This design was run with a modified .lib file in place of the original IHP SG13G2 PDK's. Gate delays, capacitances and power were changed (see the excerpt below), so these are not the results of the original IHP SG13G2. The PDK's .lef, .gds and wire RC files are unchanged.

## src/rtl/ap_pkg.sv

```systemverilog
// rtl/ap_pkg.sv - shared mode codes, command opcodes and FSM state encoding for ap_cam_ctrl
package ap_pkg;

  localparam logic [2:0] MODE_HOLD    = 3'd0;
  localparam logic [2:0] MODE_ROWXROW = 3'd1;
  localparam logic [2:0] MODE_COLXCOL = 3'd2;
  localparam logic [2:0] MODE_COPY_B  = 3'd3;
  localparam logic [2:0] MODE_COPY_R  = 3'd4;
  localparam logic [2:0] MODE_COPY_A  = 3'd5;

  localparam logic [2:0] OP_LOAD   = 3'd0;
  localparam logic [2:0] OP_STORE  = 3'd1;
  localparam logic [2:0] OP_COPYB  = 3'd2;
  localparam logic [2:0] OP_COPYR  = 3'd3;
  localparam logic [2:0] OP_SEARCH = 3'd4;

  typedef enum logic [3:0] {
    S_IDLE     = 4'd0,
    S_LOAD     = 4'd1,
    S_ST_ADDR  = 4'd2,
    S_ST_WAIT1 = 4'd3,
    S_ST_WAIT2 = 4'd4,
    S_ST_OUT   = 4'd5,
    S_COPY     = 4'd6,
    S_SRCH1    = 4'd7,
    S_SRCH0    = 4'd8,
    S_DONE     = 4'd9
  } state_t;

endpackage

```

## src/rtl/ap_cam_ctrl.sv

```systemverilog
// rtl/ap_cam_ctrl.sv - command sequencer driving a cell_A-style CAM array
// Handles row load/store streams, array copies and two-phase masked search.
module ap_cam_ctrl
  import ap_pkg::*;
#(
  parameter int         DATA_WIDTH     = 8,
  parameter int         DATA_DEPTH     = 16,
  parameter int         ADDR_WIDTH_CAM = 8,
  parameter logic [2:0] RowxRow        = MODE_ROWXROW,
  parameter logic [2:0] ColxCol        = MODE_COLXCOL,
  parameter logic [2:0] COPY_B         = MODE_COPY_B,
  parameter logic [2:0] COPY_R         = MODE_COPY_R,
  parameter logic [2:0] COPY_A         = MODE_COPY_A
) (
  input  logic                      clk,
  input  logic                      rst_In,
  input  logic                      cmd_valid,
  output logic                      cmd_ready,
  input  logic [2:0]                cmd_op,
  input  logic [DATA_WIDTH-1:0]     cmd_key,
  input  logic [DATA_WIDTH-1:0]     cmd_mask,
  input  logic                      wr_valid,
  output logic                      wr_ready,
  input  logic [DATA_WIDTH-1:0]     wr_data,
  output logic                      rd_valid,
  input  logic                      rd_ready,
  output logic [DATA_WIDTH-1:0]     rd_data,
  output logic                      match_valid,
  output logic [DATA_DEPTH-1:0]     match_vec,
  output logic                      done,
  output logic [2:0]                cam_mode,
  output logic                      cam_rst_In,
  output logic [ADDR_WIDTH_CAM-1:0] cam_addr_input_rbr,
  output logic [ADDR_WIDTH_CAM-1:0] cam_addr_output_rbr,
  output logic [DATA_WIDTH-1:0]     cam_input_row,
  output logic                      cam_key,
  output logic [DATA_WIDTH-1:0]     cam_mask,
  input  logic [DATA_WIDTH-1:0]     cam_Q_out_row,
  input  logic [DATA_DEPTH-1:0]     cam_tag_row
);

  localparam logic [ADDR_WIDTH_CAM-1:0] LAST_ROW = ADDR_WIDTH_CAM'(DATA_DEPTH - 1);
  // An out-of-range row address disables the array readout.
  localparam logic [ADDR_WIDTH_CAM-1:0] ADDR_OFF = ADDR_WIDTH_CAM'(DATA_DEPTH + 3);
  localparam logic [ADDR_WIDTH_CAM-1:0] ROW_ONE  = ADDR_WIDTH_CAM'(1);

  state_t                    state_q, state_d;
  logic [ADDR_WIDTH_CAM-1:0] row_q, row_d;
  logic [DATA_WIDTH-1:0]     key_q, key_d;
  logic [DATA_WIDTH-1:0]     mask_q, mask_d;
  logic [2:0]                op_q, op_d;
  logic [DATA_DEPTH-1:0]     tmp_q, tmp_d;
  logic [DATA_DEPTH-1:0]     match_vec_q, match_vec_d;
  logic                      match_valid_q, match_valid_d;

  logic unused_modes;
  assign unused_modes = ^{ColxCol, COPY_A};

  always_ff @(posedge clk or negedge rst_In) begin
    if (!rst_In) begin
      state_q       <= S_IDLE;
      row_q         <= '0;
      key_q         <= '0;
      mask_q        <= '0;
      op_q          <= '0;
      tmp_q         <= '0;
      match_vec_q   <= '0;
      match_valid_q <= 1'b0;
    end else begin
      state_q       <= state_d;
      row_q         <= row_d;
      key_q         <= key_d;
      mask_q        <= mask_d;
      op_q          <= op_d;
      tmp_q         <= tmp_d;
      match_vec_q   <= match_vec_d;
      match_valid_q <= match_valid_d;
    end
  end

  always_comb begin
    state_d             = state_q;
    row_d               = row_q;
    key_d               = key_q;
    mask_d              = mask_q;
    op_d                = op_q;
    tmp_d               = tmp_q;
    match_vec_d         = match_vec_q;
    match_valid_d       = 1'b0;
    cmd_ready           = 1'b0;
    wr_ready            = 1'b0;
    rd_valid            = 1'b0;
    done                = 1'b0;
    cam_mode            = MODE_HOLD;
    cam_rst_In          = 1'b1;
    cam_addr_output_rbr = ADDR_OFF;
    cam_key             = 1'b0;
    cam_mask            = '0;

    case (state_q)
      S_IDLE: begin
        // Gated so the handshake reads 0 while reset is held.
        cmd_ready = rst_In;
        if (cmd_valid) begin
          row_d  = '0;
          key_d  = cmd_key;
          mask_d = cmd_mask;
          op_d   = cmd_op;
          case (cmd_op)
            OP_LOAD:            state_d = S_LOAD;
            OP_STORE:           state_d = S_ST_ADDR;
            OP_COPYB, OP_COPYR: state_d = S_COPY;
            OP_SEARCH:          state_d = S_SRCH1;
            default:            state_d = S_DONE;
          endcase
        end
      end
      S_LOAD: begin
        wr_ready = 1'b1;
        cam_mode = RowxRow;
        if (wr_valid) begin
          cam_rst_In = 1'b0;
          row_d      = row_q + ROW_ONE;
          if (row_q == LAST_ROW) state_d = S_DONE;
        end
      end
      S_ST_ADDR: begin
        cam_mode            = RowxRow;
        cam_addr_output_rbr = row_q;
        state_d             = S_ST_WAIT1;
      end
      S_ST_WAIT1: begin
        cam_mode            = RowxRow;
        cam_addr_output_rbr = row_q;
        state_d             = S_ST_WAIT2;
      end
      S_ST_WAIT2: begin
        cam_mode            = RowxRow;
        cam_addr_output_rbr = row_q;
        state_d             = S_ST_OUT;
      end
      S_ST_OUT: begin
        cam_mode            = RowxRow;
        cam_addr_output_rbr = row_q;
        rd_valid            = 1'b1;
        if (rd_ready) begin
          row_d   = row_q + ROW_ONE;
          state_d = (row_q == LAST_ROW) ? S_DONE : S_ST_ADDR;
        end
      end
      S_COPY: begin
        cam_mode   = (op_q == OP_COPYB) ? COPY_B : COPY_R;
        cam_rst_In = 1'b0;
        state_d    = S_DONE;
      end
      // Two compare passes: columns where the key is 1, then where it is 0.
      S_SRCH1: begin
        cam_key  = 1'b1;
        cam_mask = key_q & mask_q;
        tmp_d    = cam_tag_row;
        state_d  = S_SRCH0;
      end
      S_SRCH0: begin
        cam_key       = 1'b0;
        cam_mask      = ~key_q & mask_q;
        match_vec_d   = tmp_q & cam_tag_row;
        match_valid_d = 1'b1;
        state_d       = S_DONE;
      end
      S_DONE: begin
        done    = 1'b1;
        state_d = S_IDLE;
      end
      default: state_d = S_IDLE;
    endcase
  end

  assign rd_data            = cam_Q_out_row;
  assign cam_input_row      = wr_data;
  assign cam_addr_input_rbr = row_q;
  assign match_vec          = match_vec_q;
  assign match_valid        = match_valid_q;

endmodule

```

## config.mk

```make
export PLATFORM = ihp-sg13g2
export DESIGN_NAME = ap_cam_ctrl
export DESIGN_NICKNAME = d
export VERILOG_FILES = /design/src/rtl/ap_pkg.sv /design/src/rtl/ap_cam_ctrl.sv
export SDC_FILE = /design/constraint.sdc
export NUM_CORES = 1
export LEC_CHECK = 0
export BUFFER_PORTS_ARGS = -buffer_cell sg13g2_buf_2
export CAP_MARGIN = 20
export CORE_ASPECT_RATIO = 0.6
export CORE_MARGIN = 25
export CORE_UTILIZATION = 46
export DETAILED_ROUTE_END_ITERATION = 10
export GPL_ROUTABILITY_DRIVEN = 0
export LIB_FILES = /design/modified/sg13g2_stdcell_typ_1p20V_25C.lib
export PLACE_DENSITY = 0.77
export SLEW_MARGIN = 20
export SYNTH_ARGS = -nofsm -noshare
export SYNTH_HDL_FRONTEND = slang
export SYNTH_SLANG_ARGS = --single-unit
```

## constraint.sdc

```tcl
create_clock -name clk -period 2.2 [get_ports clk]
set_input_delay 0.22 -clock clk [delete_from_list [all_inputs] [get_ports clk]]
set_output_delay 0.22 -clock clk [all_outputs]
set_load 0.01 [all_outputs]
```

## ihp-sg13g2_excerpts/config.mk

```make
# Excerpt of ihp-sg13g2/config.mk
# The design's config.mk overrides what is set with ?=.
export DONT_USE_CELLS += \
sg13g2_lgcp_1 \
sg13g2_sighold \
sg13g2_slgcp_1 \
sg13g2_dfrbp_2
export MIN_ROUTING_LAYER    ?= Metal2
export MAX_ROUTING_LAYER    ?= Metal5
```

## ihp-sg13g2_excerpts/tech.lef

```lef
# Excerpt of ihp-sg13g2/lef/sg13g2_tech.lef
LAYER Metal2
  TYPE ROUTING ;
  DIRECTION VERTICAL ;
  PITCH 0.48 ;
  WIDTH 0.20 ;
END Metal2
LAYER Metal3
  TYPE ROUTING ;
  DIRECTION HORIZONTAL ;
  PITCH 0.42 ;
  WIDTH 0.20 ;
END Metal3
LAYER Metal4
  TYPE ROUTING ;
  DIRECTION VERTICAL ;
  PITCH 0.48 ;
  WIDTH 0.20 ;
END Metal4
LAYER Metal5
  TYPE ROUTING ;
  DIRECTION HORIZONTAL ;
  PITCH 0.42 ;
  WIDTH 0.20 ;
END Metal5
# Excerpt of ihp-sg13g2/lef/sg13g2_stdcell.lef
SITE CoreSite
  CLASS CORE ;
  SIZE 0.48 BY 3.78 ;
END CoreSite
```

## ihp-sg13g2_excerpts/setRC.tcl

```tcl
# Excerpt of ihp-sg13g2/setRC.tcl
# kohm/um and pF/um, for estimates until the routed wires are extracted.
set_layer_rc -layer Metal2 -resistance 2.53519E-03 -capacitance 1.69121E-04
set_layer_rc -layer Metal3 -resistance 1.54329E-03 -capacitance 1.82832E-04
set_layer_rc -layer Metal4 -resistance 6.31424E-04 -capacitance 1.66454E-04
set_layer_rc -layer Metal5 -resistance 6.84051E-04 -capacitance 8.57431E-05
set_wire_rc -signal -resistance 2.07259E-03 -capacitance 1.73072E-04
set_wire_rc -clock -resistance 2.48603E-03 -capacitance 1.44812E-04
```

## ihp-sg13g2_excerpts/modified/cells.lib

```liberty
/* modified .lib (not the original values) */
/* Excerpt of the modified library that the flow read. It holds, for a selection of cell families,
   the type with the most instances after synthesis (run 1). It also covers part of the worst setup
   path after layout (run 1). Delay tables are given for some arcs of that path, cut to the rows and
   columns near its slews and loads. The other tables are samples, cut to their first index points.
   Everything else is left out. */
/* /design/modified/sg13g2_stdcell_typ_1p20V_25C.lib (modified) */
library (sg13g2_stdcell_typ_1p20V_25C) {
  delay_model : table_lookup;
  capacitive_load_unit (1,pf);
  leakage_power_unit : "1pW";
  time_unit : "1ns";
  voltage_unit : "1V";
  nom_voltage : 1.2;
  power_lut_template (POWER_7x7ds1) {
    variable_1 : input_transition_time;
    variable_2 : total_output_net_capacitance;
  }
  lu_table_template (TIMING_DELAY_7x7ds1) {
    variable_1 : input_net_transition;
    variable_2 : total_output_net_capacitance;
  }
  power_lut_template (passive_POWER_7x1ds1) {
    variable_1 : input_transition_time;
  }
  cell (sg13g2_a21oi_1) {
    area : 9.072;
    cell_leakage_power : 168.281;
    pin (Y) {
      direction : "output";
      function : "!((A1*A2)+B1)";
      timing () {
        related_pin : "A1";
        timing_sense : negative_unate;
        timing_type : combinational;
        cell_rise (TIMING_DELAY_7x7ds1) {
          index_1 ("0.0186, 0.0966, 0.174");
          index_2 ("0.001, 0.0234, 0.039");
          values ( \
            "0.0652052, 0.248397, 0.373543", \
            "0.10098, 0.293515, 0.41925", \
            "0.120564, 0.331448, 0.458783" \
          );
        }
      }
    }
    pin (A1) {
      direction : "input";
      capacitance : 0.00331531;
    }
    pin (A2) {
      direction : "input";
      capacitance : 0.00335444;
    }
    pin (B1) {
      direction : "input";
      capacitance : 0.00316612;
    }
  }
  cell (sg13g2_and2_1) {
    area : 9.072;
    cell_leakage_power : 161.004;
    pin (X) {
      direction : "output";
      function : "(A*B)";
      timing () {
        related_pin : "A";
        timing_sense : positive_unate;
        timing_type : combinational;
        cell_rise (TIMING_DELAY_7x7ds1) {
          index_1 ("0.0186, 0.0966");
          index_2 ("0.001, 0.0234, 0.039");
          values ( \
            "0.0954684, 0.194518, 0.25745", \
            "0.141822, 0.242273, 0.305096" \
          );
        }
      }
    }
    pin (A) {
      direction : "input";
      capacitance : 0.00254256;
    }
    pin (B) {
      direction : "input";
      capacitance : 0.00253612;
    }
  }
  cell (sg13g2_buf_1) {
    area : 7.2576;
    cell_leakage_power : 140.103;
    pin (X) {
      direction : "output";
      function : "A";
    }
    pin (A) {
      direction : "input";
      capacitance : 0.00278397;
    }
  }
  cell (sg13g2_buf_2) {
    area : 9.072;
    pin (X) {
      direction : "output";
      function : "A";
      timing () {
        related_pin : "A";
        timing_sense : positive_unate;
        timing_type : combinational;
        cell_rise (TIMING_DELAY_7x7ds1) {
          index_1 ("0.0186, 0.0966");
          index_2 ("0.001, 0.0468");
          values ( \
            "0.0981195, 0.220854", \
            "0.16364, 0.288265" \
          );
        }
      }
    }
    pin (A) {
      direction : "input";
      capacitance : 0.00322169;
    }
  }
  cell (sg13g2_dfrbpq_1) {
    area : 48.9888;
    cell_leakage_power : 816.826;
    pin (Q) {
      direction : "output";
      function : "IQ";
    }
    pin (CLK) {
      direction : "input";
      capacitance : 0.00337901;
      internal_power () {
        rise_power (passive_POWER_7x1ds1) {
          index_1 ("0.0186, 0.0966");
          values ( \
            "0.0106049, 0.0102341" \
          );
        }
      }
    }
    pin (D) {
      direction : "input";
      capacitance : 0.00173194;
    }
    pin (RESET_B) {
      direction : "input";
      capacitance : 0.00620573;
    }
    ff (IQ,IQN) {
      clear : "RESET_B'";
      clocked_on : "CLK";
      next_state : "D";
    }
  }
  cell (sg13g2_dfrbpq_2) {
    area : 50.8032;
    pin (Q) {
      direction : "output";
      function : "IQ";
      timing () {
        related_pin : "CLK";
        timing_sense : non_unate;
        timing_type : rising_edge;
        cell_rise (TIMING_DELAY_7x7ds1) {
          index_1 ("0.0186, 0.0966");
          index_2 ("0.001, 0.0468");
          values ( \
            "0.284714, 0.406717", \
            "0.348548, 0.470534" \
          );
        }
      }
    }
    pin (CLK) {
      direction : "input";
      capacitance : 0.00339045;
    }
    pin (D) {
      direction : "input";
      capacitance : 0.0017364;
    }
    pin (RESET_B) {
      direction : "input";
      capacitance : 0.00625948;
    }
    ff (IQ,IQN) {
      clear : "RESET_B'";
      clocked_on : "CLK";
      next_state : "D";
    }
  }
  cell (sg13g2_inv_1) {
    area : 5.4432;
    cell_leakage_power : 134.827;
    pin (Y) {
      direction : "output";
      function : "!(A)";
      timing () {
        related_pin : "A";
        timing_sense : negative_unate;
        timing_type : combinational;
        cell_rise (TIMING_DELAY_7x7ds1) {
          index_1 ("0.0186, 0.0966");
          index_2 ("0.001, 0.0234");
          values ( \
            "0.0310527, 0.128194", \
            "0.0601484, 0.192342" \
          );
        }
      }
    }
    pin (A) {
      direction : "input";
      capacitance : 0.00301082;
    }
  }
  cell (sg13g2_mux2_1) {
    area : 18.144;
    cell_leakage_power : 302.997;
    pin (X) {
      direction : "output";
      function : "(!S*A0)+(S*A1)";
      timing () {
        related_pin : "A1";
        timing_sense : positive_unate;
        timing_type : combinational;
        cell_fall (TIMING_DELAY_7x7ds1) {
          index_1 ("0.0186, 0.0966, 0.174");
          index_2 ("0.001, 0.0234");
          values ( \
            "0.196897, 0.348689", \
            "0.26121, 0.415007", \
            "0.309979, 0.46809" \
          );
        }
      }
      internal_power () {
        related_pin : "S";
        rise_power (POWER_7x7ds1) {
          index_1 ("0.0186, 0.0966, 0.174");
          index_2 ("0.001, 0.0234, 0.039");
          values ( \
            "0.0153397, 0.015983, 0.0160294", \
            "0.0151854, 0.015796, 0.0158947", \
            "0.0151326, 0.0156236, 0.0157277" \
          );
        }
      }
    }
    pin (A0) {
      direction : "input";
      capacitance : 0.00386496;
    }
    pin (A1) {
      direction : "input";
      capacitance : 0.00400961;
    }
    pin (S) {
      direction : "input";
      capacitance : 0.00701993;
    }
  }
  cell (sg13g2_nand2_1) {
    area : 7.2576;
    cell_leakage_power : 103.994;
    pin (Y) {
      direction : "output";
      function : "!(A*B)";
      internal_power () {
        related_pin : "B";
        rise_power (POWER_7x7ds1) {
          index_1 ("0.0186, 0.0966, 0.174");
          index_2 ("0.001, 0.0234, 0.039");
          values ( \
            "0.00260868, 0.00280599, 0.00277299", \
            "0.00240467, 0.00262394, 0.00263089", \
            "0.00256025, 0.00254147, 0.0025911" \
          );
        }
      }
    }
    pin (A) {
      direction : "input";
      capacitance : 0.00274163;
    }
    pin (B) {
      direction : "input";
      capacitance : 0.00282921;
    }
  }
  cell (sg13g2_nand3_1) {
    area : 9.072;
    pin (Y) {
      direction : "output";
      function : "!(A*B*C)";
      timing () {
        related_pin : "A";
        timing_sense : negative_unate;
        timing_type : combinational;
        cell_fall (TIMING_DELAY_7x7ds1) {
          index_1 ("0.0186, 0.0966");
          index_2 ("0.001, 0.0234, 0.039");
          values ( \
            "0.0759982, 0.31182, 0.472819", \
            "0.120098, 0.37555, 0.537466" \
          );
        }
      }
    }
    pin (A) {
      direction : "input";
      capacitance : 0.00273578;
    }
    pin (B) {
      direction : "input";
      capacitance : 0.00285902;
    }
    pin (C) {
      direction : "input";
      capacitance : 0.00283021;
    }
  }
  cell (sg13g2_nor2_1) {
    area : 7.2576;
    cell_leakage_power : 136.824;
    pin (Y) {
      direction : "output";
      function : "!(A+B)";
    }
    pin (A) {
      direction : "input";
      capacitance : 0.00325353;
    }
    pin (B) {
      direction : "input";
      capacitance : 0.00312339;
    }
  }
  cell (sg13g2_nor2b_1) {
    area : 9.072;
    pin (Y) {
      direction : "output";
      function : "!(A+!B_N)";
      timing () {
        related_pin : "A";
        timing_sense : negative_unate;
        timing_type : combinational;
        cell_rise (TIMING_DELAY_7x7ds1) {
          index_1 ("0.0966, 0.174");
          index_2 ("0.001, 0.0234");
          values ( \
            "0.0716525, 0.250133", \
            "0.086858, 0.291266" \
          );
        }
      }
    }
    pin (A) {
      direction : "input";
      capacitance : 0.00312812;
    }
    pin (B_N) {
      direction : "input";
      capacitance : 0.00242455;
    }
  }
  cell (sg13g2_nor2b_2) {
    area : 12.7008;
    pin (Y) {
      direction : "output";
      function : "!(A+!B_N)";
      timing () {
        related_pin : "B_N";
        timing_sense : positive_unate;
        timing_type : combinational;
        cell_rise (TIMING_DELAY_7x7ds1) {
          index_1 ("0.0966, 0.174, 0.3294");
          index_2 ("0.001, 0.0468");
          values ( \
            "0.143398, 0.310116", \
            "0.174451, 0.342144", \
            "0.220042, 0.389702" \
          );
        }
      }
    }
    pin (A) {
      direction : "input";
      capacitance : 0.00606867;
    }
    pin (B_N) {
      direction : "input";
      capacitance : 0.0028681;
    }
  }
  cell (sg13g2_o21ai_1) {
    area : 9.072;
    cell_leakage_power : 170.964;
    pin (Y) {
      direction : "output";
      function : "!((A1+A2)*B1)";
      timing () {
        related_pin : "A1";
        timing_sense : negative_unate;
        timing_type : combinational;
        cell_rise (TIMING_DELAY_7x7ds1) {
          index_1 ("0.0186, 0.0966, 0.174");
          index_2 ("0.001, 0.0234, 0.039");
          values ( \
            "0.138362, 0.462908, 0.685137", \
            "0.197371, 0.529986, 0.752801", \
            "0.23574, 0.587394, 0.811024" \
          );
        }
      }
    }
    pin (A1) {
      direction : "input";
      capacitance : 0.0043493;
    }
    pin (A2) {
      direction : "input";
      capacitance : 0.00430937;
    }
    pin (B1) {
      direction : "input";
      capacitance : 0.00414042;
    }
  }
  cell (sg13g2_or3_1) {
    area : 12.7008;
    cell_leakage_power : 215.804;
    pin (X) {
      direction : "output";
      function : "(A+B+C)";
      timing () {
        related_pin : "A";
        timing_sense : positive_unate;
        timing_type : combinational;
        cell_rise (TIMING_DELAY_7x7ds1) {
          index_1 ("0.0186, 0.0966");
          index_2 ("0.001, 0.0234, 0.039");
          values ( \
            "0.118784, 0.243242, 0.323669", \
            "0.194013, 0.319198, 0.39955" \
          );
        }
      }
    }
    pin (A) {
      direction : "input";
      capacitance : 0.002698;
    }
    pin (B) {
      direction : "input";
      capacitance : 0.00262874;
    }
    pin (C) {
      direction : "input";
      capacitance : 0.0024992;
    }
  }
  cell (sg13g2_xnor2_1) {
    area : 14.5152;
    cell_leakage_power : 399.272;
    pin (Y) {
      direction : "output";
      function : "!(A^B)";
      timing () {
        related_pin : "A";
        timing_sense : non_unate;
        timing_type : combinational;
        cell_rise (TIMING_DELAY_7x7ds1) {
          index_1 ("0.0186, 0.0966");
          index_2 ("0.001, 0.0234, 0.039");
          values ( \
            "0.0864898, 0.2964, 0.439392", \
            "0.130281, 0.347547, 0.491118" \
          );
        }
      }
    }
    pin (A) {
      direction : "input";
      capacitance : 0.00663371;
    }
    pin (B) {
      direction : "input";
      capacitance : 0.00600421;
    }
  }
}
```

# results with the modified .lib
[Yosys cells after proc, flatten, opt, wreduce, memory -nomap -nowiden]
Index checks and enable logic that the tools add are counted.
Storage, ports and cells
  bits in registers: 64
  bits of input ports: 56
  output and inout port bits: 66
  logic and storage cells: 65
Cells by class
  $add $sub $neg: 1
  equality and inequality tests: 19
  muxes and demuxes: 23
  bitwise logic cells: 4
  reduce and logical (&&, ||, !) cells: 10
Operators with widths (number)
  $mux 8: 4
  $pmux 4 s8: 1
  $pmux 8 s3: 1
  $mux 4: 5
  $and 16x16->16: 1
  $and 8x8->8: 2
  $eq 4x3->1 const B: 4
  $pmux 4 s4: 1
  $pmux 8 s2: 1
  $eq 3x2->1 const B: 3
  $add 8x1->8 const B: 1
  $eq 4x2->1 const B: 2
  $eq 4x4->1 const B: 2
  $eq 8x4->1 const B: 1
  $ne 2x2->1 const B: 4
  $not 8->8: 1
  $reduce_and 4->1: 2
  $mux 1: 7
  $pmux 3 s2: 1
  $reduce_or 5->1: 1
  $eq 4x1->1 const B: 1
  $logic_not 4->1: 1
  $reduce_or 2->1: 2
  $reduce_or 4->1: 1
  other kinds (7): 7

[Logic depth before layout (Yosys ltp)]
Gate-level depths: netlist (run 1).
  depth after elaboration: 5
  mapped depth: 8
  depth with buffers taken out: 5

[Worst setup path after synthesis (run 1)]
No wires, ideal clock.
  kind: reg2reg
  start: register state_q[2]
  end: register row_q[4], in the netlist cam_addr_input_rbr[4]
  library setup time: 0.229 ns
  arrival time: 1.871 ns
  slack: 0.100 ns
  stages on the path, launching flop included: 7
  clock period less this slack: 2.100 ns
  cell sequence: dfrbpq_1 > buf_16 > mux2_1 > a22oi_1 > buf_4 > nand3b_1 > mux2_1
Between the ends
  longest elaborated chain between the ends: 3
  elaborated cells on any way between the ends: 9
  classes of those cells: eq/ne: 5; mux: 1; reduce/logical: 3
Ends and longest elaborated chain
  from (decl): line ap_cam_ctrl.sv:47  | state_t state_q, state_d;
  from (signal assigned): line ap_cam_ctrl.sv:70  | state_q <= state_d;
  $eq 4x3->1 (tied with other cells): line ap_cam_ctrl.sv:100  | case (state_q)
  $ne 2x2->1 (no line) or $reduce_bool 3->1 (tied branches)
  $reduce_and 4->1 (no line)
  to (signal assigned): line ap_cam_ctrl.sv:71  | row_q <= row_d;
  to (decl): line ap_cam_ctrl.sv:48  | logic [ADDR_WIDTH_CAM-1:0] row_q, row_d;
Several ways; a longest one is shown, not always the timed one.
A chain may end at the register's enable or synchronous reset.

[Final worst setup path (run 1)]
  start: register state_q[2]
  end: output port cam_mask[7]
Between the ends
  longest elaborated chain between the ends: 2
  elaborated cells on any way between the ends: 3
  classes of those cells: eq/ne: 2; mux: 1
Ends and longest elaborated chain
  $eq 4x4->1 or $eq 4x3->1 (tied branches): line ap_cam_ctrl.sv:100
  $pmux 8 s2 (*): line ap_cam_ctrl.sv:100
  to (decl): line ap_cam_ctrl.sv:37  | output logic [DATA_WIDTH-1:0] cam_mask,
Mark *: on every way between the ends. The rest lies on a longest branch, timed or not.

[Cells and area after synthesis (run 1), for the excerpt's cell types]
Instances and area
  dfrbpq_1: number 64, area of all instances 3135.3 µm²
  mux2_1: number 50, area of all instances 907.2 µm²
  nand2_1: number 40, area of all instances 290.3 µm²
  buf_1: number 24, area of all instances 174.2 µm²
  o21ai_1: number 21, area of all instances 190.5 µm²
  and2_1: number 14, area of all instances 127.0 µm²
  nor2_1: number 12, area of all instances 87.1 µm²
  nor2b_1: number 11, area of all instances 99.8 µm²
  a21oi_1: number 9, area of all instances 81.6 µm²
  inv_1: number 8, area of all instances 43.5 µm²
  nand3_1: number 5, area of all instances 45.4 µm²
  or3_1: number 3, area of all instances 38.1 µm²
  xnor2_1: number 2, area of all instances 29.0 µm²
  buf_2: number 2, area of all instances 18.1 µm²
  other types (16): number 48, area of all instances 658.6 µm²
  all cells: number 313, area of all instances 5925.8 µm²

[Worst setup path after layout (run 1), arc by arc]
Loads are pin plus wire capacitance. Wire resistance can move a delay away from a plain table lookup.
Start of the path
  kind: reg2out
  launch clock arrival: 0.6094 ns
Arcs
  dfrbpq_2: arc CLK to Q, transitions rise to rise, input wire delay 0.0000 ns, input transition 0.0627 ns, fanout 5, load capacitance 0.0245 pF, cell delay 0.3833 ns, arrival at the output 0.9927 ns
  nor2b_2: arc B_N to Y, transitions rise to rise, input wire delay 0.0002 ns, input transition 0.1042 ns, fanout 2, load capacitance 0.0110 pF, cell delay 0.1828 ns, arrival at the output 1.1757 ns
  nand3_1: arc A to Y, transitions rise to fall, input wire delay 0.0001 ns, input transition 0.0944 ns, fanout 2, load capacitance 0.0084 pF, cell delay 0.2035 ns, arrival at the output 1.3794 ns
  buf_4: arc A to X, transitions fall to fall, input wire delay 0.0001 ns, input transition 0.1759 ns, fanout 8, load capacitance 0.0474 pF, cell delay 0.2772 ns, arrival at the output 1.6566 ns
  mux2_1: arc A1 to X, transitions fall to fall, input wire delay 0.0010 ns, input transition 0.0943 ns, fanout 1, load capacitance 0.0083 pF, cell delay 0.3093 ns, arrival at the output 1.9668 ns
  nor2b_1: arc A to Y, transitions fall to rise, input wire delay 0.0001 ns, input transition 0.1010 ns, fanout 1, load capacitance 0.0050 pF, cell delay 0.1049 ns, arrival at the output 2.0719 ns
  buf_2: arc A to X, transitions rise to rise, input wire delay 0.0000 ns, input transition 0.0891 ns, fanout 1, load capacitance 0.0158 pF, cell delay 0.1974 ns, arrival at the output 2.2693 ns
End of the path
  arrival time: 2.2696 ns
  required time: 1.9800 ns
  slack: -0.2896 ns

# results with the modified .lib
==> results of run 1 <==
## cells in the mapped netlist
cell type  number
dfrbpq_1       64
mux2_1         50
nand2_1        40
buf_1          24
o21ai_1        21
and2_1         14
nor2_1         12
nor2b_1        11
nor3_1         10
a21oi_1         9
inv_1           8
nand2b_1        5
nand3_1         5
a221oi_1        4
buf_4           4
buf_8           4
nand3b_1        4
nor4_1          3
or3_1           3
a21o_1          2
a22oi_1         2
and4_1          2
buf_2           2
nor4_2          2
or2_1           2
xnor2_1         2
buf_16          1
inv_8           1
nand4_1         1
nor3_2          1
## cell families (layout without fill, tap and decap cells)
family	Yosys count	in the layout	share of synthesized area, %
mux	50	50	15.3
compound gates	38	38	6.37
xor+xnor	2	2	0.490
simple gates	115	115	17.3
buf+inv	44	207	7.62
flops	64	64	52.9
## cell type report
class / count / area [um2]
flip-flops and latches: 64 / 3140
fillers: 554 / 3770
multi-input cells: 205 / 2410
clock buffers: 17 / 749
inverters: 9 / 63.5
repair buffers: 181 / 2000
## through the flow
step                hold WS, ns  setup TNS (ns)  utilization (%)  total power [mW]
floorplan                 0.385               0                -              3.59
global placement          0.440          -0.424             55.6              4.00
detailed placement        0.440          -0.331             55.6              4.05
CTS                    0.000300           -5.24             66.7              5.90
global route            0.00431           -9.76             68.9              6.32
finish                  0.00937           -5.35             68.9              6.07
## report_power, final
group | internal (mW) | switching [mW] | total [mW]
Clock | 1.20 | 0.483 | 1.69
Combinational | 1.18 | 0.789 | 1.96
Sequential | 2.18 | 0.239 | 2.42
Total | 4.56 | 1.51 | 6.07
## worst min-delay path by stage
| stage | to | slack [ns] | cells after the start |
|---|---|---|---|
| final | key_q[3]$_DFFE_PN0P_ | 0.009 | 2 |
| after global routing | tmp_q[15]$_DFFE_PN0P_ | 0.004 | 2 |
| after CTS | mask_q[5]$_DFFE_PN0P_ | 0.0003 | 2 |
| after detailed placement | cam_input_row[6] | 0.44 | 0 |
| after global placement | cam_input_row[6] | 0.44 | 0 |
| after floorplan | cam_addr_input_rbr[0]$_DFFE_PN0P_ | 0.38 | 0 |
## routing by layer
| layer | global-route usage, % | up-vias | wire, um |
|---|---|---|---|
| Metal1 | - | 1439 | - |
| Metal2 | 15.0 | 1240 | 6670 |
| Metal3 | 11.6 | 64 | 6460 |
| Metal4 | 0.0484 | 0 | 269 |
| Metal5 | 0 | - | 0 |
## flip-flops by register name, summed over array words and instances, names as in the netlist
signal and flops:
match_vec 16, tmp_q 16, cam_addr_input_rbr 8, key_q 8
mask_q 8, state_q 4, op_q 3, match_valid 1
## cell usage in the layout, fill, tap and decap left out, types with 5 or more instances in the layout
cell and instances:
o21ai_1 21, buf_2 100, dfrbpq_1 60, mux2_1 50
and2_1 14, nor2_1 10, buf_16 17, dlygate4sd3_1 26
inv_1 7, a21oi_1 9, nor2b_1 9, buf_1 39
nor3_2 7, buf_8 14, nand2_1 38, nand3_1 5
## repair_timing
item                                   CTS  global route
setup endpoints to repair               38            54
endpoints found under the hold margin   29             1
hold buffers                            25             1
setup buffers                           13            13
pin swaps                                3             5
resized for setup                       23            21
==> flow_metrics.py, run 1 <==
metrics = {
    "run_status": {
        "outcome": "complete, but fails checks",
        "failed_checks": "fanout limit, setup timing",
    },
    "logic_synthesis": {
        "synth_area_leaders": "dfrbpq_1 53%, mux2_1 15%, nand2_1 4.9%",
        "synth_area_per_cell_um2": 18.9,
        "number_of_distinct_standard_cells_referenced_by_the_synthesized_netlist": 30,
        "ys.warnings.count": 1,
        "post-synth-top-area-fraction_pct": 52.9,
        "ys_seq_elements": 64,
        "synth_top_area_cell": "dfrbpq_1",
        "netlist_area_mm2": 0.00593,
        "yosysSeqAreaShare_pct": 52.9,
        "net_count_after_synthesis": 369,
        "syn-instance-count": 313,
    },
    "final_layout": {
        "syn2layout_area_growth_pct": 41.1,
        "final_cell_count_no_fill": 476,
        "final_cell_area_mm2": 0.00836,
        "num_antenna_cells": 0,
        "drive_above_1_share_pct": 32.6,
        "layout.nets": 534,
    },
    "timing": {
        "fanout_violations": 1,
        "worst_case_headroom_to_the_max_slew_limit_pct": 84.4,
        "slew_violations": 0,
        "actual_slew_at_the_worst_max_slew_pin_ns": 0.390,
        "max_freq_mhz": 402,
        "min_period_over_period_pct": 113,
        "hold_viol": 0,
        "fin_crit_ns": 2.49,
        "post-route-worst-setup-slack_ns": -0.290,
        "setup_violations": 32,
        "fin_skew_ns": 0.00472,
        "rsz0062_at_grt": "yes",
    },
    "detailed_routing": {
        "route.detailed.wl_per_inst_um": 28.1,
        "routed-via-count": 2743,
        "routed_wl_um": 13400,
        "route.detailed.drc": 0,
        "count_of_routing_violations_after_the_opening_detailed_route_iteration": 194,
        "first_pass_iters": 4,
        "route.antenna.remaining_nets": 0,
        "avgViaCountPerCell": 5.76,
    },
    "critical_path": {
        "regToRegStartpoint": "state_q[1]$_DFFE_PN0P_",
        "worst_path_largest_cell_delay_ns": 0.38,
        "r2r-end": "state_q[2]$_DFFE_PN0P_",
        "path_class": "register to primary output",
        "timing.critical_path.max_delay_family": "buffers and inverters",
        "count_of_buffer_and_inverter_cells_on_the_critical_path": 2,
        "arrival_worst_endpoint_ns": 2.27,
        "capture_point_of_the_worst_path": "cam_mask[7]",
        "crit_start": "state_q[2]$_DFFE_PN0P_",
        "r2r_cells": 9,
        "startpoint_type": "register",
        "cp.depth": 6,
        "cp_data_required_time_ns": 1.98,
        "slowest_cp_cell": "dfrbpq_2",
        "worst_setup_path_end_kind": "primary output",
        "timing.reg2reg.setup_slack_ns": -0.10,
        "cp_cell_sequence": "nor2b_2 > nand3_1 > buf_4 > mux2_1 > nor2b_1 > buf_2",
        "worst-path-max-fanout": 8,
    },
    "clock_network": {
        "clk_pin_slew_ns": 0.06,
        "h-tree-depth": 4,
        "clock_sinks": 64,
        "ctsLongestPathBuffers": 2,
        "worst_skew_pair.late_latency_ns": 0.61,
        "cts_root_cell": "buf_8",
        "cts_made_buffers": 17,
        "cts_tree": "built",
    },
    "global_routing": {
        "wire_length_of_the_first_global_routing_pass_um": 20100,
        "grt_antenna_before_repair": 0,
        "grt_overflow": 0,
        "total_routing_resource_utilization_after_global_routing_pct": 6.59,
        "grt_start_max_net_pins": 17,
        "first_global_vias": 2953,
    },
    "placed_design": {
        "io_buffer_count": 89,
        "placement.setup.worst_slack_ns": -0.0819,
        "post_dp_cell_area_mm2": 0.00675,
        "dpl.hpwl_um": 10200,
        "dpl.cell_count": 412,
    },
    "worst_hold_path": {
        "hold_path.class": "input pin to register",
        "hp-start": "cmd_key[3]",
    },
    "pwr": {
        "power_per_cell_area_mw_per_mm2": 726,
        "max-vdd-ir-drop_v": 0.0165,
        "power_leakage_nw": 462,
    },
    "run": {
        "drv_cap": 0,
    },
    "die": {
        "die_x_um": 197,
        "tap_cells": 0,
        "core_area_mm2": 0.0121,
        "die_h_um": 138,
        "core.rowCount": 22,
        "pin_count": 122,
        "start_util_pct": 48.8,
        "fp.dieArea_mm2": 0.0271,
    },
}
Power figures use the tool's default switching activity.
==> run 2: changes to the inputs <==
Settings changed: RECOVER_POWER set to 50.
# results with the modified .lib
==> run 2 against run 1 <==
Against the previous run: the run still ends with fanout limit, setup timing unresolved; via count grew 0.15%; die area stayed put; first-iteration DRC count up 9.3%; clock power is essentially flat; final cell count unchanged; flip-flop and latch count unchanged; critical path depth unchanged; sequential share of layout area is 0.12 points higher; design area shrank 0.33%; setup slack worse by 0.0057 ns; global-route usage is the same.
==> flow_metrics.py, run 2 (synthesis gave the netlist of run 1 again) <==
metrics = {
    "run_status": {
        "failed_checks": "fanout limit, setup timing",
        "outcome": "complete, but fails checks",
    },
    "pwr": {
        "max-vdd-ir-drop_v": 0.0165,
        "power_per_cell_area_mw_per_mm2": 728,
        "switching_fraction_pct": 24.9,
        "power_leakage_nw": 463,
        "share_of_power_burned_in_registers_pct": 39.9,
        "internal_power_mw": 4.56,
        "p_sw_mw": 1.51,
        "clock_power_share_pct": 27.8,
        "comb_power_share_pct": 32.3,
    },
    "critical_path": {
        "r2r-end": "state_q[2]$_DFFE_PN0P_",
        "cp_cell_sequence": "nor2b_2 > nand3_1 > buf_4 > mux2_1 > nor2b_1 > buf_2",
        "crit_start": "state_q[2]$_DFFE_PN0P_",
        "capture_point_of_the_worst_path": "cam_mask[7]",
        "startpoint_type": "register",
        "cp.depth": 6,
        "count_of_buffer_and_inverter_cells_on_the_critical_path": 2,
        "worst_setup_path_end_kind": "primary output",
        "timing.reg2reg.setup_slack_ns": -0.09,
        "timing.critical_path.max_delay_family": "simple AND/OR/NAND/NOR gates",
        "arrival_worst_endpoint_ns": 2.28,
        "slowest_cp_cell": "dfrbpq_2",
        "worst_path_largest_cell_delay_ns": 0.38,
        "regToRegStartpoint": "state_q[1]$_DFFE_PN0P_",
        "cp_data_required_time_ns": 1.98,
        "worst-path-max-fanout": 8,
        "path_class": "register to primary output",
        "r2r_cells": 9,
    },
    "run": {
        "drv_cap": 0,
    },
    "detailed_routing": {
        "avgViaCountPerCell": 5.77,
        "count_of_routing_violations_after_the_opening_detailed_route_iteration": 212,
        "route.antenna.remaining_nets": 0,
        "route.detailed.drc": 0,
        "route.detailed.wl_per_inst_um": 28.2,
        "routed-via-count": 2747,
        "routed_wl_um": 13400,
        "first_pass_iters": 4,
    },
    "clock_network": {
        "clk_pin_slew_ns": 0.06,
        "clock_sinks": 64,
        "cts_made_buffers": 17,
        "worst_skew_pair.late_latency_ns": 0.61,
        "cts_tree": "built",
        "cts_root_cell": "buf_8",
        "ctsLongestPathBuffers": 2,
        "h-tree-depth": 4,
    },
    "timing": {
        "fanout_violations": 1,
        "hold-worst-slack_ns": 0.0112,
        "fin_crit_ns": 2.50,
        "max_freq_mhz": 401,
        "hold_viol": 0,
        "rsz0062_at_grt": "yes",
        "worst_case_headroom_to_the_max_slew_limit_pct": 80.8,
        "post-route-worst-setup-slack_ns": -0.295,
        "min_period_over_period_pct": 113,
        "actual_slew_at_the_worst_max_slew_pin_ns": 0.481,
        "setup_violations": 32,
        "fin_skew_ns": 0.00497,
        "slew_violations": 0,
    },
    "final_layout": {
        "num_antenna_cells": 0,
        "num-fill-cells": 558,
        "syn2layout_area_growth_pct": 40.6,
        "layout_commonest_cell": "buf_2",
        "final_cell_mix": "94 x buf_2, 60 x dfrbpq_1, 50 x mux2_1",
        "layout.nets": 534,
        "drive_above_1_share_pct": 31.1,
    },
    "die": {
        "tap_cells": 0,
        "start_util_pct": 48.8,
        "die_x_um": 197,
        "core.rowCount": 22,
        "pin_count": 122,
        "fp.dieArea_mm2": 0.0271,
        "die_h_um": 138,
        "core_area_mm2": 0.0121,
    },
    "global_routing": {
        "total_routing_resource_utilization_after_global_routing_pct": 6.59,
        "grt_start_max_net_pins": 17,
        "first_global_vias": 2953,
        "wire_length_of_the_first_global_routing_pass_um": 20100,
        "grt_antenna_before_repair": 0,
        "grt_overflow": 0,
    },
    "placed_design": {
        "io_buffer_count": 89,
        "dpl.hpwl_um": 10200,
        "placement.setup.worst_slack_ns": -0.0819,
    },
    "worst_hold_path": {
        "hold_path.class": "input pin to register",
    },
}
-- run 2: changes by cell type in the layout (fill, tap and decap cells not counted) --
cell	before	now
buf_1	39	46
buf_2	100	94
buf_8	14	13
-- run 2: metrics by stage --
| step | cell area, um2 | power, mW | utilization (%) | std cells | TNS [ns] |
|---|---|---|---|---|---|
| 3_3_place_gp | 6750 | 4.00 | 55.6 | 412 | -0.424 |
| 4_1_cts | 8100 | 5.90 | 66.7 | 464 | -5.24 |
| 5_1_grt | 8330 | 6.32 | 68.7 | 476 | -9.76 |
| 3_5_place_dp | 6750 | 4.05 | 55.6 | 412 | -0.331 |
| 2_1_floorplan | 5930 | 3.59 | - | 313 | 0 |
| 6_report | 8330 | 6.07 | 68.7 | 476 | -5.36 |
-- run 2: worst min-delay path by stage --
stage,start,to,slack [ns],depth (start not counted)
2_1_floorplan,rst_In,cam_addr_input_rbr[0]$_DFFE_PN0P_,0.38,0
6_report,cam_tag_row[15],tmp_q[15]$_DFFE_PN0P_,0.01,2
3_3_place_gp,wr_data[6],cam_input_row[6],0.44,0
5_1_grt,cam_tag_row[15],tmp_q[15]$_DFFE_PN0P_,0.004,2
4_1_cts,cmd_mask[5],mask_q[5]$_DFFE_PN0P_,0.0003,2
3_5_place_dp,wr_data[6],cam_input_row[6],0.44,0
-- run 2: layer usage --
| layer | GRT usage [%] | vias to the layer above | routed length [um] |
|---|---|---|---|
| Metal5 | 0 | - | 2 |
| Metal2 | 15.0 | 1235 | 6640 |
| Metal4 | 0.0484 | 2 | 319 |
| Metal3 | 11.6 | 71 | 6450 |
| Metal1 | - | 1439 | - |
-- run 2: layout make-up --
type | count | area [um2] | share of cell area (%)
inverter | 9 | 63.5 | 0.762
timing repair buffer | 181 | 1970 | 23.6
sequential | 64 | 3140 | 37.7
multi-input combinational | 205 | 2410 | 28.9
clock buffer | 17 | 749 | 8.99
-- run 2: power groups by stage --
| stage | Clock [mW] | Combinational (mW) | Sequential (mW) |
|---|---|---|---|
| after detailed placement | 0 | 1.61 | 2.44 |
| final | 1.69 | 1.96 | 2.42 |
| after floorplan | 0 | 1.20 | 2.39 |
| after global placement | 0 | 1.57 | 2.43 |
| after CTS | 1.70 | 1.78 | 2.41 |
| after global routing | 1.75 | 2.11 | 2.46 |
-- run 2: worst register-to-register path: cells and delay by family, from the launching register on --
family	cells	stage delay (ns)
AND/OR/NAND/NOR	2	0.36
buffers and inverters	5	0.93
flip-flops	1	0.40
AO/OA/AOI/OAI	2	0.38
-- run 2: timing repair --
item	CTS	global route
hold buffers	25	1
setup endpoints to repair	38	54
resized for setup	23	21
setup buffers	13	13
hold endpoints to repair	29	1
pin swaps	3	5
==> run 3: changes to the inputs <==
Settings changed: CORE_UTILIZATION 46 to 51, PLACE_DENSITY 0.77 to 0.81.
Clock period 2.2 ns to 2.8 ns, I/O delays scaled along.
# results with the modified .lib
==> run 3 against run 2 <==
Against the previous run: the run ends with fanout limit unresolved; clock power down 22%; total power down 26%; global-route usage up 0.21 points; via count down 5.2%; final cell count down 8.4%; die area down 6.8%; largest cell class unchanged.
==> flow_metrics.py, run 3 (synthesis gave the netlist of run 1 again) <==
metrics = {
    "die": {
        "start_util_pct": 53.8,
        "pin_count": 122,
        "tap_cells": 0,
        "core.rowCount": 21,
        "die_x_um": 189,
        "die_h_um": 133,
        "fp.dieArea_mm2": 0.0253,
        "core_area_mm2": 0.0110,
    },
    "clock_network": {
        "worst_skew_pair.late_latency_ns": 0.61,
        "cts_tree": "built",
        "cts_made_buffers": 17,
        "h-tree-depth": 4,
        "cts_root_cell": "buf_8",
        "ctsLongestPathBuffers": 2,
        "clk_pin_slew_ns": 0.06,
        "clock_sinks": 64,
    },
    "run": {
        "drv_cap": 0,
    },
    "global_routing": {
        "grt_antenna_before_repair": 0,
        "busiest_layer": "Metal2",
        "grt_start_max_net_pins": 17,
        "global_route.usage.metal4_pct": 0.215,
        "use_metal3_pct": 12.0,
        "first_global_vias": 2780,
        "wire_length_of_the_first_global_routing_pass_um": 19000,
        "grt_util_metal2_pct": 15.4,
        "total_routing_resource_utilization_after_global_routing_pct": 6.80,
        "grt_overflow": 0,
    },
    "critical_path": {
        "r2r_cells": 6,
        "r2r-end": "cam_addr_input_rbr[1]$_DFFE_PN0P_",
        "cp_data_required_time_ns": 2.52,
        "path_class": "register to primary output",
        "worst-path-max-fanout": 8,
        "capture_point_of_the_worst_path": "cam_mask[5]",
        "worst_setup_path_end_kind": "primary output",
        "regToRegStartpoint": "state_q[0]$_DFFE_PN0P_",
        "arrival_worst_endpoint_ns": 2.50,
        "timing.reg2reg.setup_slack_ns": 0.27,
        "crit_start": "state_q[2]$_DFFE_PN0P_",
        "startpoint_type": "register",
    },
    "detailed_routing": {
        "avgViaCountPerCell": 5.97,
        "count_of_routing_violations_after_the_opening_detailed_route_iteration": 142,
        "routed_wl_um": 12900,
        "first_pass_iters": 4,
        "route.detailed.drc": 0,
        "route.antenna.remaining_nets": 0,
        "route.detailed.wl_per_inst_um": 29.6,
        "routed-via-count": 2603,
    },
    "timing": {
        "min_period_over_period_pct": 99.3,
        "hold_viol": 0,
        "slew_violations": 0,
        "fin_crit_ns": 2.78,
        "actual_slew_at_the_worst_max_slew_pin_ns": 0.567,
        "fin_skew_ns": 0.00449,
        "fanout_violations": 1,
        "setup_violations": 0,
        "max_freq_mhz": 360,
        "worst_case_headroom_to_the_max_slew_limit_pct": 77.4,
    },
    "final_layout": {
        "num-fill-cells": 506,
        "finalCoreUtilization_pct": 68.5,
        "num_antenna_cells": 0,
        "syn2layout_area_growth_pct": 27.4,
        "final_cell_mix": "69 x buf_2, 65 x buf_1, 61 x dfrbpq_1",
        "final_cell_count_no_fill": 436,
        "layout_commonest_cell": "buf_2",
        "layout.nets": 494,
        "drive_above_1_share_pct": 23.2,
    },
    "pwr": {
        "power_per_cell_area_mw_per_mm2": 594,
        "power_leakage_nw": 414,
        "max-vdd-ir-drop_v": 0.00589,
    },
    "run_status": {
        "outcome": "complete, but fails checks",
        "failed_checks": "fanout limit",
    },
    "placed_design": {
        "dpl.hpwl_um": 10200,
        "io_buffer_count": 89,
        "dpl.cell_count": 410,
    },
    "worst_hold_path": {
        "hold_path.class": "input pin to register",
    },
}
run 3: changes by cell type in the layout (fill, tap and decap cells not counted), sizes merged:
cell	delta
dlygate4sd3	-25
buf	-15
run 3: what timing repair did:
| action | in CTS | in global routing |
|---|---|---|
| hold buffers | 0 | 1 |
| setup endpoints to repair | 16 | 15 |
| setup buffers | 2 | 6 |
| hold endpoints to repair | 0 | 2 |
| pin swaps | 1 | 1 |
| gates resized for setup | 6 | 6 |
run 3: report_power, final:
group          switching, mW  internal (mW)  total (mW)
clock                  0.375          0.946        1.32
combinational          0.561          0.714        1.27
sequential             0.176           1.71        1.89
total                   1.11           3.37        4.48
run 3: final cells by class:
class	count	area, um2	share of cell area [%]
Multi-Input combinational cell	205	2350	31.1
Clock buffer	17	749	9.93
Timing Repair Buffer	141	1250	16.6
Sequential cell	64	3140	41.6
Inverter	9	61.7	0.817
run 3: worst min path at each step:
stage | to | slack [ns] | start | cells past startpoint
2_1_floorplan | cam_addr_input_rbr[0]$_DFFE_PN0P_ | 0.44 | rst_In | 0
4_1_cts | match_vec[2]$_DFFE_PN0P_ | 0.00003 | rst_In | 1
3_3_place_gp | match_vec[8]$_DFFE_PN0P_ | 0.53 | match_vec[8]$_DFFE_PN0P_ | 2
5_1_grt | mask_q[4]$_DFFE_PN0P_ | 0.03 | cmd_mask[4] | 2
6_report | key_q[1]$_DFFE_PN0P_ | 0.04 | cmd_key[1] | 2
3_5_place_dp | match_vec[1]$_DFFE_PN0P_ | 0.55 | match_vec[1]$_DFFE_PN0P_ | 2
run 3: worst max-delay path: stages, from the launching register on:
cell      delay [ns]
dfrbpq_2        0.35
buf_4           0.20
nor3_2          0.21
nand2_2         0.24
buf_8           0.26
mux2_1          0.28
nor2b_1         0.13
buf_2           0.21
run 3: metrics by stage:
stage | worst slack (ns) | power [mW] | area [um2] | TNS, ns | hold slack (ns)
final | 0.0204 | 4.48 | 7550 | 0 | 0.0390
after global routing | -0.0674 | 4.66 | 7550 | -0.320 | 0.0272
after CTS | 0.0285 | 4.49 | 7470 | 0 | 0.0000331
after detailed placement | 0.256 | 3.16 | 6680 | 0 | 0.548
after global placement | 0.341 | 3.12 | 6680 | 0 | 0.533
after floorplan | 0.700 | 2.82 | 5930 | 0 | 0.445
run 3: layer usage:
layer / routed length, um / vias up
Metal1: - / 1352
Metal2: 6230 / 1188
Metal3: 6260 / 63
Metal4: 420 / 0
Metal5: 0 / -
